[src/rtl/clk_div_arb.sv]
// Round-robin arbiter that time-shares one programmable clock divider: loads the
// winner's divide value under divider reset, runs it for N divided edges, then parks it.
module clk_div_arb #(
   parameter int NREQ   = 4,
   parameter int DW     = 8,
   parameter int CW     = 8,
   parameter int SETTLE = 2
) (
   input  logic              clk,
   input  logic              rst_n,
   input  logic [NREQ-1:0]   req,
   input  logic [NREQ*DW-1:0] req_div,
   input  logic [NREQ*CW-1:0] req_cnt,
   output logic [NREQ-1:0]   gnt,
   output logic [NREQ-1:0]   done,
   output logic              busy,
   output logic [DW-1:0]     div_num,
   output logic              div_rst_n,
   input  logic              div_clk
);

   localparam int IW = (NREQ > 1) ? $clog2(NREQ) : 1;
   localparam int SW = (SETTLE > 1) ? $clog2(SETTLE) : 1;

   typedef enum logic [1:0] {IDLE, LOAD, RUN, RELEASE} state_t;

   state_t          state_q, state_d;
   logic [IW-1:0]   winner_q, winner_d;
   logic [IW-1:0]   ptr_q, ptr_d;
   logic [CW-1:0]   edge_cnt_q, edge_cnt_d;
   logic [CW-1:0]   target_q, target_d;
   logic [SW-1:0]   settle_q, settle_d;
   logic            div_q;
   logic [NREQ-1:0] gnt_d, done_d;
   logic [DW-1:0]   div_num_d;
   logic            div_rst_n_d;

   logic [DW-1:0]   div_arr [NREQ];
   logic [CW-1:0]   cnt_arr [NREQ];
   logic [IW-1:0]   pick, idx, next_ptr;
   logic            found, rise;

   for (genvar g = 0; g < NREQ; g++) begin : g_unpack
      assign div_arr[g] = req_div[g*DW +: DW];
      assign cnt_arr[g] = req_cnt[g*CW +: CW];
   end

   // div_q only tracks div_clk while the divider is running, so the first
   // edge after release is always seen as a rise.
   assign rise     = div_clk & ~div_q;
   assign busy     = (state_q != IDLE);
   assign next_ptr = (winner_q == IW'(NREQ - 1)) ? '0 : winner_q + IW'(1);

   // First pending request at or above the pointer, wrapping modulo NREQ.
   always_comb begin
      found = 1'b0;
      pick  = '0;
      idx   = '0;
      for (int i = 0; i < NREQ; i++) begin
         idx = IW'((int'(ptr_q) + i) % NREQ);
         if (!found && req[idx]) begin
            found = 1'b1;
            pick  = idx;
         end
      end
   end

   // NOTE: every output of this block gets a default first, so no path can
   // leave a variable unassigned and infer a latch.
   always_comb begin
      state_d     = state_q;
      winner_d    = winner_q;
      ptr_d       = ptr_q;
      edge_cnt_d  = edge_cnt_q;
      target_d    = target_q;
      settle_d    = settle_q;
      gnt_d       = gnt;
      done_d      = '0;
      div_num_d   = div_num;
      div_rst_n_d = div_rst_n;

      unique case (state_q)
         IDLE: begin
            div_rst_n_d = 1'b0;
            if (found) begin
               state_d       = LOAD;
               winner_d      = pick;
               gnt_d         = '0;
               gnt_d[pick]   = 1'b1;
               div_num_d     = div_arr[pick];
               target_d      = cnt_arr[pick];
               edge_cnt_d    = '0;
               settle_d      = '0;
            end
         end
         LOAD: begin
            if (!req[winner_q]) begin
               state_d     = RELEASE;
               gnt_d       = '0;
               div_rst_n_d = 1'b0;
               ptr_d       = next_ptr;
            end else if (settle_q == SW'(SETTLE - 1)) begin
               if (target_q == '0) begin
                  state_d          = RELEASE;
                  gnt_d            = '0;
                  done_d[winner_q] = 1'b1;
                  ptr_d            = next_ptr;
               end else begin
                  state_d     = RUN;
                  div_rst_n_d = 1'b1;
               end
            end else begin
               settle_d = settle_q + SW'(1);
            end
         end
         RUN: begin
            // Completion is checked before abort so a coinciding drop still reports done.
            if (rise && edge_cnt_q == target_q - CW'(1)) begin
               state_d          = RELEASE;
               gnt_d            = '0;
               div_rst_n_d      = 1'b0;
               done_d[winner_q] = 1'b1;
               ptr_d            = next_ptr;
            end else if (!req[winner_q]) begin
               state_d     = RELEASE;
               gnt_d       = '0;
               div_rst_n_d = 1'b0;
               ptr_d       = next_ptr;
            end else if (rise) begin
               edge_cnt_d = edge_cnt_q + CW'(1);
            end
         end
         RELEASE: begin
            state_d = IDLE;
         end
         default: state_d = IDLE;
      endcase
   end

   // NOTE: sequential state uses non-blocking assignments so every flop
   // samples the pre-edge values regardless of statement order.
   always_ff @(posedge clk or negedge rst_n) begin
      if (!rst_n) begin
         state_q    <= IDLE;
         winner_q   <= '0;
         ptr_q      <= '0;
         edge_cnt_q <= '0;
         target_q   <= '0;
         settle_q   <= '0;
         div_q      <= 1'b0;
         gnt        <= '0;
         done       <= '0;
         div_num    <= '0;
         div_rst_n  <= 1'b0;
      end else begin
         state_q    <= state_d;
         winner_q   <= winner_d;
         ptr_q      <= ptr_d;
         edge_cnt_q <= edge_cnt_d;
         target_q   <= target_d;
         settle_q   <= settle_d;
         div_q      <= div_rst_n & div_clk;
         gnt        <= gnt_d;
         done       <= done_d;
         div_num    <= div_num_d;
         div_rst_n  <= div_rst_n_d;
      end
   end

endmodule

[config.mk]
export PLATFORM = asap7
export DESIGN_NAME = clk_div_arb
export DESIGN_NICKNAME = d
export VERILOG_FILES = /design/src/rtl/clk_div_arb.sv
export SDC_FILE = /design/constraint.sdc
export NUM_CORES = 1
export LEC_CHECK = 0
export ABC_AREA = 1
export BUFFER_PORTS_ARGS = -buffer_cell BUFx2_ASAP7_75t_R
export CORE_MARGIN = 1
export CORE_UTILIZATION = 51
export CORNER = BC
export DETAILED_ROUTE_END_ITERATION = 10
export GPL_ROUTABILITY_DRIVEN = 0
export MAX_ROUTING_LAYER = M5
export PLACE_DENSITY = 0.81
export REMOVE_ABC_BUFFERS = 1
export SLEW_MARGIN = 0
export SYNTH_ARGS = -nofsm -noshare
export SYNTH_HDL_FRONTEND = slang
export SYNTH_SLANG_ARGS = --single-unit
[constraint.sdc]
# times in ps, capacitances in fF
create_clock -name clk -period 259 [get_ports clk]
set_clock_uncertainty 20 [all_clocks]
set_input_delay 38.85 -clock clk [delete_from_list [all_inputs] [get_ports clk]]
set_output_delay 38.85 -clock clk [all_outputs]
set_load 2 [all_outputs]
==> results.cfg, run 1 <==
[route]
detailedRoute.firstPassIterationCount = 2
remaining_number_of_nets_flagged_by_the_antenna_check_after_routing = 0
wl_per_cell_microns = 1.57
route.vias.total = 4244
first_iter_violations = 52
detail_route.wirelength.m2_microns = 401
dr_wl_m3_microns = 579
final_routed_drc_violation_total = 0
postRouteWirelength_microns = 1100
route.m4.wl_microns = 71
vias_per_cell = 6.05

[die]
initial_core_util = 0.519
die_h_microns = 12.4
die-area_sq_um = 154
boundaryPins = 89
fp.dieW_microns = 12.4
floorplan.rows = 38
core_region_area_sq_um = 106

[worst_setup_path]
crit_fanout = 8
crit_arrival_ps = 281
reg2reg_slack_ps = -14
critical_path.startpoint_type = flip-flop
critPathKind = flip-flop to flip-flop
critical_path_required_ps = 267
worst_setup_path_end_kind = flip-flop
worstPathCellList = NAND2x2, BUFx6f, NOR3x2, XOR2x1, XOR2x2, INVx1, NAND3x1, NOR2x1, AOI21x1, BUFx6f, AOI21x1, NOR2x2
cpMaxStageDelayCell = DFFASRHQNx1_ASAP7_75t_R
critical_path.n_buffers_inverters = 3
critical-path-max-stage-delay_ps = 53
worst_path_dominant_cell_family = simple AND/OR/NAND/NOR gates

[synth]
netlist_area_sq_um = 55.2
synth.yosys.warnings = 1
synth_cells = 449
synthDominantCellAreaShare = 0.282
netlist.top_cell.by_area = DFFASRHQNx1_ASAP7_75t_R
seq_area_frac_synth = 0.282
synthDistinctLibCells = 30
number_of_flip_flops_and_latches_in_the_synthesized_netlist = 41
synthesis.area_per_instance_sq_um = 0.123
synth_top_cells_by_area = DFFASRHQNx1_ASAP7_75t_R, NAND2x1_ASAP7_75t_R, OAI21x1_ASAP7_75t_R

[final_layout]
post_layout_nets = 696
mostFrequentLayoutCell = BUFx2_ASAP7_75t_R
finish.utilization = 0.671
synthToLayoutAreaGrowth_pct = 29.3
instances_no_fill = 702
post_route_cells_drive_above_1_share = 0.358
layout.cells.most_common_list = BUFx2_ASAP7_75t_R, NAND2x1_ASAP7_75t_R, OAI21x1_ASAP7_75t_R
diodes = 0

[run]
max_cap_viol_count = 0

[cts]
root_buffer = BUFx2_ASAP7_75t_R
h_tree_level_count = 2
clock-sinks = 41
clk_latency_ps = 41
cts_max_path_buffers = 2
cts.clk_slew.worst_paths_ps = 28
clock_tree_from_tritoncts = built
cts-buffers-inserted = 5

[global_routing]
grt_pass1_wl_microns = 1890
grt_pass1_vias = 4354
gr-total-overflow = 0
grt.total_usage = 0.121
grt_start_max_net_pins = 42

[run_status]
status = finished with violations
violations = hold timing, setup timing

[place]
port-buffer-count = 88
detailed_placer_s_ending_hpwl_microns = 901
dpl.cell_count = 681

[sta]
timing_worst_slew_pin_value_ps = 144
hold_viol = 4
timing.final.max_slew_violations = 0
post-route-period-util = 1.06
timing.final.setup_violations = 37
timing.slew.headroom = 0.549
rsz0062_at_grt = yes
max_freq_mhz = 3660
min_period_ps = 273
post-route-worst-setup-slack_ps = -14.4
timing.hold.ws_ps = -2.47

[worst_hold_path]
min_path_type = input pin to async pin
[cell families (layout without fill, tap and decap cells)]
kind of cell | after synthesis | after routing | share of synthesized area
XOR/XNOR | 5 | 5 | 0.0151
buffers and inverters | 79 | 216 | 0.0893
AO/OA/AOI/OAI | 129 | 129 | 0.266
flip-flops | 41 | 41 | 0.282
other | 1 | 41 | 0.000793
AND/OR/NAND/NOR | 194 | 194 | 0.347
[registers in the layout, indices dropped and copies added (netlist names)]
register    cells
ptr_q           2
gnt             4
edge_cnt_q      8
target_q        8
settle_q        1
winner_q        2
div_q           1
div_num         8
state_q         2
div_rst_n       1
done            4
[area by class of cell]
| cell class | instances | area, sq um |
|---|---|---|
| fill | 579 | 35.0 |
| clock buffer | 7 | 0.612 |
| clock inverter | 1 | 0.0729 |
| timing repair inverter | 1 | 0.0875 |
| multi-input combinational | 328 | 35.8 |
| inverter | 57 | 2.65 |
| timing repair buffer | 150 | 12.6 |
| sequential | 41 | 15.5 |
| tap | 76 | 2.22 |
| tie | 41 | 1.79 |
[Yosys cell counts]
cell type                number
AOI22x1_ASAP7_75t_R           1
BUFx12f_ASAP7_75t_R           1
TIEHIx1_ASAP7_75t_R           1
XNOR2x2_ASAP7_75t_R           1
NOR3x1_ASAP7_75t_R            6
INVx1_ASAP7_75t_R            51
BUFx3_ASAP7_75t_R             4
NOR3x2_ASAP7_75t_R            1
BUFx2_ASAP7_75t_R             8
NAND2x1_ASAP7_75t_R         105
NAND2x2_ASAP7_75t_R           1
INVx2_ASAP7_75t_R             5
OR2x2_ASAP7_75t_R             2
BUFx4f_ASAP7_75t_R            6
BUFx5_ASAP7_75t_R             1
AND2x2_ASAP7_75t_R           23
DFFASRHQNx1_ASAP7_75t_R      41
NOR2x2_ASAP7_75t_R            8
NOR2x1_ASAP7_75t_R           24
AOI21x1_ASAP7_75t_R          54
OAI21x1_ASAP7_75t_R          56
OA21x2_ASAP7_75t_R            5
OAI22x1_ASAP7_75t_R           1
INVx5_ASAP7_75t_R             1
BUFx6f_ASAP7_75t_R            2
NAND3x1_ASAP7_75t_R          14
AO21x1_ASAP7_75t_R           12
XOR2x1_ASAP7_75t_R            2
AND3x1_ASAP7_75t_R           10
XOR2x2_ASAP7_75t_R            2
[stage by stage]
step                      instance area, sq um  worst slack [ps]  TNS (ps)
after global placement                    68.3             -1.98     -23.9
after CTS                                 71.0             -12.5      -258
after detailed placement                  68.3             -6.85      -137
after floorplan                           54.6              -108     -2714
final                                     71.4             -14.4      -336
after global routing                      71.4             -24.0      -680
[final timing paths]
kind / from / to / depth (start not counted)
max in group asynchronous: rst_n / ptr_q[0] / 1
worst min-delay path: rst_n / edge_cnt_q[0] / 1
worst max register to register: target_q[2] / edge_cnt_q[4] / 12
worst max-delay path: target_q[2] / edge_cnt_q[4] / 12
worst min register to register: div_num[2] / div_num[2] / 1
min in group clk: req_div[30] / div_num[6] / 5
[worst register-to-register path, delay by kind of cell, from the launching register on]
kind,cells,stage delay (ps)
simple gates,5,68
flops,1,53
xor+xnor,2,49
buf+inv,3,43
compound gates,2,30
[per-layer routing]
| layer | share of wire | vias up | track usage |
|---|---|---|---|
| M7 | 0 | - | - |
| M6 | 0 | 0 | - |
| M5 | 0.045 | 0 | 0.0245 |
| M4 | 0.064 | 44 | 0.0255 |
| M3 | 0.53 | 184 | 0.204 |
| M2 | 0.36 | 2284 | 0.196 |
| M1 | - | 1732 | - |
[what timing repair did]
action | in CTS | in global routing
resized for setup | 20 | 4
hold buffers | 2 | 0
pin swaps | 14 | 7
setup endpoints to repair | 36 | 39
cloned | 4 | 0
endpoints found under the hold margin | 1 | 0
setup buffers | 6 | 1
Power of run 1 is left out: the tool's default activity adds up to more than one toggle a clock period on the data nets, which glitch-free logic cannot reach.
==> run 2: changes to the inputs <==
--- a/config.mk
+++ b/config.mk
@@ -5,15 +5,14 @@
 export SDC_FILE = /design/constraint.sdc
 export NUM_CORES = 1
 export LEC_CHECK = 0
-export ABC_AREA = 1
 export BUFFER_PORTS_ARGS = -buffer_cell BUFx2_ASAP7_75t_R
 export CORE_MARGIN = 1
-export CORE_UTILIZATION = 51
+export CORE_UTILIZATION = 50
 export CORNER = BC
 export DETAILED_ROUTE_END_ITERATION = 10
 export GPL_ROUTABILITY_DRIVEN = 0
 export MAX_ROUTING_LAYER = M5
-export PLACE_DENSITY = 0.81
+export PLACE_DENSITY = 0.8
 export REMOVE_ABC_BUFFERS = 1
 export SLEW_MARGIN = 0
 export SYNTH_ARGS = -nofsm -noshare
==> run 2 against run 1 <==
The run ends with hold timing unresolved. Register-to-register slack better by 18 ps. Maximum frequency is 7.1% higher. Highest routed layer unchanged. Worst hold slack better by 1.5 ps. Non-clock buffer count is 37 lower.
==> results.cfg, run 2 <==
[final_layout]
finish.utilization = 0.635
post_layout_nets = 529
diodes = 0
mostFrequentLayoutCell = BUFx2_ASAP7_75t_R
instances_no_fill = 531
biggestRegsByFlops = div_num x8, edge_cnt_q x8, target_q x8
layout.cells.most_common_list = BUFx2_ASAP7_75t_R, DFFASRHQNx1_ASAP7_75t_R, TIEHIx1_ASAP7_75t_R
fillerInstances = 479
post_route_cells_drive_above_1_share = 0.573
synthToLayoutAreaGrowth_pct = 22.8
postLayoutCellArea_sq_um = 61.3

[sta]
timing.hold.ws_ps = -1.02
max_freq_mhz = 3920
post-route-worst-setup-slack_ps = 3.63
hold_viol = 6
timing.slew.headroom = 0.583
min_period_ps = 255
rsz0062_at_grt = yes
timing.final.max_slew_violations = 0
timing.final.setup_violations = 0
timing_worst_slew_pin_value_ps = 133
post-route-period-util = 0.986

[worst_setup_path]
worst_setup_path_end_kind = flip-flop
critical_path_required_ps = 267
crit_arrival_ps = 263
number_of_cells_on_the_worst_reg_to_reg_path = 7
critPathKind = flip-flop to flip-flop
crit_fanout = 6
critical_path.startpoint_type = flip-flop

[die]
floorplan.rows = 36
fp.dieW_microns = 12.0
die_h_microns = 12.0
core_region_area_sq_um = 96.6
initial_core_util = 0.517
boundaryPins = 89
die-area_sq_um = 144

[place]
port-buffer-count = 88
dpl_worst_slack_ps = 4.15
detailed_placer_s_ending_hpwl_microns = 742
detailed_place.area_sq_um = 60.0
dpl.cell_count = 517

[route]
final_routed_drc_violation_total = 0
route.vias.total = 3538
detailedRoute.firstPassIterationCount = 4
remaining_number_of_nets_flagged_by_the_antenna_check_after_routing = 0
wl_per_cell_microns = 1.80
first_iter_violations = 106
postRouteWirelength_microns = 958
vias_per_cell = 6.66

[cts]
root_buffer = BUFx2_ASAP7_75t_R
cts.clk_slew.worst_paths_ps = 30
h_tree_level_count = 2
clk_latency_ps = 41
clock_tree_from_tritoncts = built
clock-sinks = 41
cts_max_path_buffers = 2
cts-buffers-inserted = 5

[worst_hold_path]
min_path_type = input pin to async pin

[synth]
number_of_flip_flops_and_latches_in_the_synthesized_netlist = 41
synthMostInstantiatedCell = DFFASRHQNx1_ASAP7_75t_R
async_flop_share = 1.00
netlist_area_sq_um = 49.9
synthesis.area_per_instance_sq_um = 0.155
seq_area_frac_synth = 0.311
netlist.top_cell.by_area = DFFASRHQNx1_ASAP7_75t_R
synth_cells = 322
dominantRegCellSynth = DFFASRHQNx1_ASAP7_75t_R
synth.yosys.warnings = 1
synthDominantCellAreaShare = 0.311
synth_common_cells = DFFASRHQNx1_ASAP7_75t_R, OA21x2_ASAP7_75t_R, INVx1_ASAP7_75t_R
synthDistinctLibCells = 41
synth_top_cells_by_area = DFFASRHQNx1_ASAP7_75t_R, AO211x2_ASAP7_75t_R, OA21x2_ASAP7_75t_R

[run]
max_cap_viol_count = 0

[power_and_ir_drop]
vdd_ir_drop_max_uv = 7450
total_leakage_power_nw = 29.0
powerDensity_nw_per_um2 = 27400

[run_status]
violations = hold timing
status = finished with violations

[global_routing]
gr-total-overflow = 0
grt_pass1_vias = 3451
grt_pass1_wl_microns = 1590
grt_start_max_net_pins = 42
grt.total_usage = 0.107
==> run 2: cell types whose count changed in the layout (fill, tap and decap cells not counted), moves of 9 or more <==
cell                 previous run  this run
NAND3x1_ASAP7_75t_R            13         0
NOR2x2_ASAP7_75t_R             10         1
BUFx6f_ASAP7_75t_R             14         5
AOI21x1_ASAP7_75t_R            54         2
NAND2x2_ASAP7_75t_R            12         0
BUFx3_ASAP7_75t_R              46        19
OAI21x1_ASAP7_75t_R            56         8
OA21x2_ASAP7_75t_R              5        37
AO31x2_ASAP7_75t_R              0        16
INVx1_ASAP7_75t_R              50        34
AO211x2_ASAP7_75t_R             0        33
NAND2x1_ASAP7_75t_R            94         7
==> run 2: final timing paths <==
check | startpoint | end | slack, ps
worst max-delay path | target_q[0] | state_q[0] | 4
worst min-delay path | rst_n | edge_cnt_q[1] | -1
worst max register to register | target_q[0] | state_q[0] | 4
worst min register to register | gnt[3] | gnt[3] | 19
max in group asynchronous | rst_n | state_q[0] | 193
min in group clk | req_div[13] | div_num[5] | 3
==> run 2: critical path, stage by stage, from the launching register on <==
cell and delay, ps:
DFFASRHQNx1_ASAP7_75t_R 57, BUFx3_ASAP7_75t_R 22, NAND2x1_ASAP7_75t_R 9, XNOR2x2_ASAP7_75t_R 22, AND5x2_ASAP7_75t_R 32, AND4x2_ASAP7_75t_R 35, OA21x2_ASAP7_75t_R 28, AO21x1_ASAP7_75t_R 15
==> run 2: logic make-up (layout without fill, tap and decap cells) <==
logic type	Yosys count	after routing	synth area share
AOI/OAI and AO/OA	135	135	0.425
and+or+nand+nor	75	76	0.152
buffers and inverters	59	155	0.0748
DFF	41	41	0.311
xor gates and xnor gates	11	11	0.0353
other	1	41	0.000876
==> run 2: power breakdown <==
group          internal (W)  total [W]  switching (W)
sequential         0.000326   0.000403      0.0000768
clock             0.0000368   0.000120      0.0000829
combinational      0.000599    0.00116       0.000559
total              0.000962    0.00168       0.000719
==> run 2: final cells by class <==
| class | count | area [sq um] | area share |
|---|---|---|---|
| clock buffer | 6 | 0.437 | 0.00714 |
| inverter | 34 | 1.49 | 0.0243 |
| sequential | 41 | 15.5 | 0.254 |
| tie | 41 | 1.79 | 0.0293 |
| timing repair buffer | 113 | 8.88 | 0.145 |
| tap | 72 | 2.10 | 0.0343 |
| clock inverter | 2 | 0.175 | 0.00285 |
| multi-input combinational | 222 | 30.9 | 0.504 |
==> run 2: timing repair <==
action,CTS,global route
resized for setup,1,0
hold buffers,1,0
setup buffers,3,1
endpoints found under the hold margin,1,0
pin swaps,2,1
setup endpoints to repair,5,10
cloned,0,1
==> run 2: metrics by stage <==
step	power (W)	hold WS, ps	setup TNS (ps)
2_1_floorplan	0.00132	1.95	-1969
3_3_place_gp	0.00153	17.8	0
3_5_place_dp	0.00154	18.6	0
4_1_cts	0.00168	0.216	0
5_1_grt	0.00174	0.410	-1.05
6_report	0.00168	-1.02	0
==> run 2: routing by layer <==
| metal | vias up | part of all wire | track usage | wire length (microns) |
|---|---|---|---|---|
| M7 | - | 0 | - | 0 |
| M6 | 0 | 0 | - | 0 |
| M5 | 0 | 0.031 | 0.0219 | 30 |
| M4 | 42 | 0.12 | 0.0443 | 111 |
| M3 | 207 | 0.47 | 0.159 | 447 |
| M2 | 1890 | 0.39 | 0.176 | 369 |
| M1 | 1399 | - | - | - |
Note: power is estimated with default switching activity, not from simulation.
==> run 3: changes to the inputs <==
--- a/config.mk
+++ b/config.mk
@@ -6,6 +6,7 @@
 export NUM_CORES = 1
 export LEC_CHECK = 0
 export BUFFER_PORTS_ARGS = -buffer_cell BUFx2_ASAP7_75t_R
+export CORE_ASPECT_RATIO = 0.9
 export CORE_MARGIN = 1
 export CORE_UTILIZATION = 50
 export CORNER = BC
==> run 3 against run 2 <==
The flow now finishes without violations. Global-route usage is 0.30 points higher. Non-clock buffer count decreased by 1. Sequential share of layout area up 0.14 points. Clock power increased by 4%. Register-to-register slack gained 2 ps. Worst setup slack improved by 1.7 ps. Flip-flop and latch count did not move. Wire length grew 3.9%. Final area shrank 0.55%. Critical path depth is the same.
==> results.cfg, run 3 (synthesis results as in run 2) <==
[die]
die_h_microns = 11.5
boundaryPins = 89
initial_core_util = 0.519
fp.dieW_microns = 12.5
core_region_area_sq_um = 96.2
floorplan.rows = 34
die-area_sq_um = 144

[final_layout]
layout.cells.most_common_list = BUFx2_ASAP7_75t_R, DFFASRHQNx1_ASAP7_75t_R, TIEHIx1_ASAP7_75t_R
fillerInstances = 480
final-seq-area_sq_um = 15.5
biggestRegsByFlops = div_num x8, edge_cnt_q x8, target_q x8
post_route_cells_drive_above_1_share = 0.572
synthToLayoutAreaGrowth_pct = 22.1
diodes = 0
instances_no_fill = 526
postLayoutCellArea_sq_um = 61.0
mostFrequentLayoutCell = BUFx2_ASAP7_75t_R
post_layout_nets = 528
multi_input_comb_area_sq_um = 30.9

[route]
final_routed_drc_violation_total = 0
wl_per_cell_microns = 1.89
route.vias.total = 3661
postRouteWirelength_microns = 995
first_iter_violations = 100
vias_per_cell = 6.96
detailedRoute.firstPassIterationCount = 4
remaining_number_of_nets_flagged_by_the_antenna_check_after_routing = 0

[place]
dpl.cell_count = 512
detailed_placer_s_ending_hpwl_microns = 757
port-buffer-count = 88
detailed_place.area_sq_um = 59.6

[worst_setup_path]
critPathKind = flip-flop to flip-flop
critical_path_required_ps = 269
r2r_start = target_q[1]
endpoint_of_the_most_critical_register_to_register_path = div_rst_n
number_of_cells_on_the_worst_reg_to_reg_path = 7
worst_path_dominant_cell_family = simple AND/OR/NAND/NOR gates
crit_arrival_ps = 263
crit_fanout = 6
critical_path.n_buffers_inverters = 1
reg2reg_slack_ps = 5
critical_path.startpoint_type = flip-flop
cpMaxStageDelayCell = DFFASRHQNx1_ASAP7_75t_R
worstPathCellList = BUFx3, AND4x1, XNOR2x2, AND5x2, AND4x2, OA211x2, OA22x2
critical-path-max-stage-delay_ps = 49
worst_setup_path_end_kind = flip-flop

[power_and_ir_drop]
power_report.internal_total_w = 0.000960
clock_power_share = 0.074
total_leakage_power_nw = 28.7
power_frac_seq = 0.243
switchingPower_w = 0.000731
switching_share = 0.432
combinational_share_of_power = 0.683
powerDensity_nw_per_um2 = 27700
vdd_ir_drop_max_uv = 8420

[global_routing]
grt_start_max_net_pins = 42
grt_busiest_layer = M2
grt_pass1_wl_microns = 1610
gr-total-overflow = 0
global_route_m3_usage = 0.160
grt_util_m4 = 0.0454
grt.total_usage = 0.110
globalRoutem2Util = 0.191
grt_pass1_vias = 3508

[sta]
min_period_ps = 254
timing.hold.ws_ps = 1.75
timing.slew.headroom = 0.574
max_freq_mhz = 3940
timing.final.max_slew_violations = 0
post-route-period-util = 0.979
timing.final.setup_violations = 0
hold_viol = 0
timing_worst_slew_pin_value_ps = 136
rsz0062_at_grt = no

[cts]
clk_latency_ps = 42
cts_max_path_buffers = 2
clock_tree_from_tritoncts = built
clock-sinks = 41
cts-buffers-inserted = 5
h_tree_level_count = 2
cts.clk_slew.worst_paths_ps = 33
root_buffer = BUFx2_ASAP7_75t_R

[worst_hold_path]
hold_path_depth = 3
holdCritStartpoint = req_div[11]
hold_crit_endpoint = div_num[3]
min_path_type = input pin to flip-flop

[run_status]
status = finished, final reports clean

[run]
max_cap_viol_count = 0
-- run 3: per-stage QoR --
step                 util  TNS, ps  total power (W)  setup WS [ps]
detailed placement  0.620        0          0.00154           1.59
finish              0.634        0          0.00169           5.37
CTS                 0.629        0          0.00166          0.139
global route        0.634        0          0.00175          0.570
floorplan               -    -1969          0.00132           -111
global placement    0.620        0          0.00152           5.14
-- run 3: layer usage --
metal | share of wire | routed length (microns) | up-vias
M3 | 0.46 | 460 | 261
M2 | 0.37 | 373 | 1969
M5 | 0.025 | 25 | 0
M4 | 0.14 | 135 | 34
M1 | - | - | 1397
M6 | 0 | 0 | 0
M7 | 0 | 0 | -
-- run 3: worst reg2reg max path, stage delays in order, from the launching register on --
cell and delay [ps]:
DFFASRHQNx1_ASAP7_75t_R 49, BUFx3_ASAP7_75t_R 19, AND4x1_ASAP7_75t_R 25, XNOR2x2_ASAP7_75t_R 22, AND5x2_ASAP7_75t_R 32, AND4x2_ASAP7_75t_R 35, OA211x2_ASAP7_75t_R 24, OA22x2_ASAP7_75t_R 16
-- run 3: how the worst max path moves through the flow --
stage | startpoint | to | slack, ps | depth (start not counted)
after global placement | target_q[1] | edge_cnt_q[4] | 5 | 6
after CTS | target_q[1] | edge_cnt_q[4] | 0.1 | 7
after global routing | target_q[0] | edge_cnt_q[2] | 0.6 | 6
final | target_q[1] | div_rst_n | 5 | 7
after detailed placement | target_q[1] | edge_cnt_q[4] | 2 | 6
after floorplan | ptr_q[1] | div_num[0] | -111 | 6
-- run 3: area by class of cell --
cell class,instances,share of cell area
well taps,68,0.0325
repair buffers,112,0.142
flip-flops and latches,41,0.255
multi-input cells,222,0.507
clock inverters,3,0.00431
clock buffers,5,0.00598
inverters,34,0.0244
tie cells,41,0.0294
-- run 3: timing repair --
item	CTS	global route
cloned	0	1
endpoints found under the setup margin	9	9
hold buffers	2	1
endpoints found under the hold margin	8	1
setup buffers	1	1
gates resized for setup	0	1
-- run 3: power by group through the flow --
stage | logic [W] | clock network, W | registers [W]
6_report | 0.00115 | 0.000125 | 0.000411
5_1_grt | 0.00120 | 0.000134 | 0.000416
4_1_cts | 0.00113 | 0.000126 | 0.000410
3_5_place_dp | 0.00112 | 0 | 0.000420
3_3_place_gp | 0.00110 | 0 | 0.000418
2_1_floorplan | 0.000894 | 0 | 0.000428
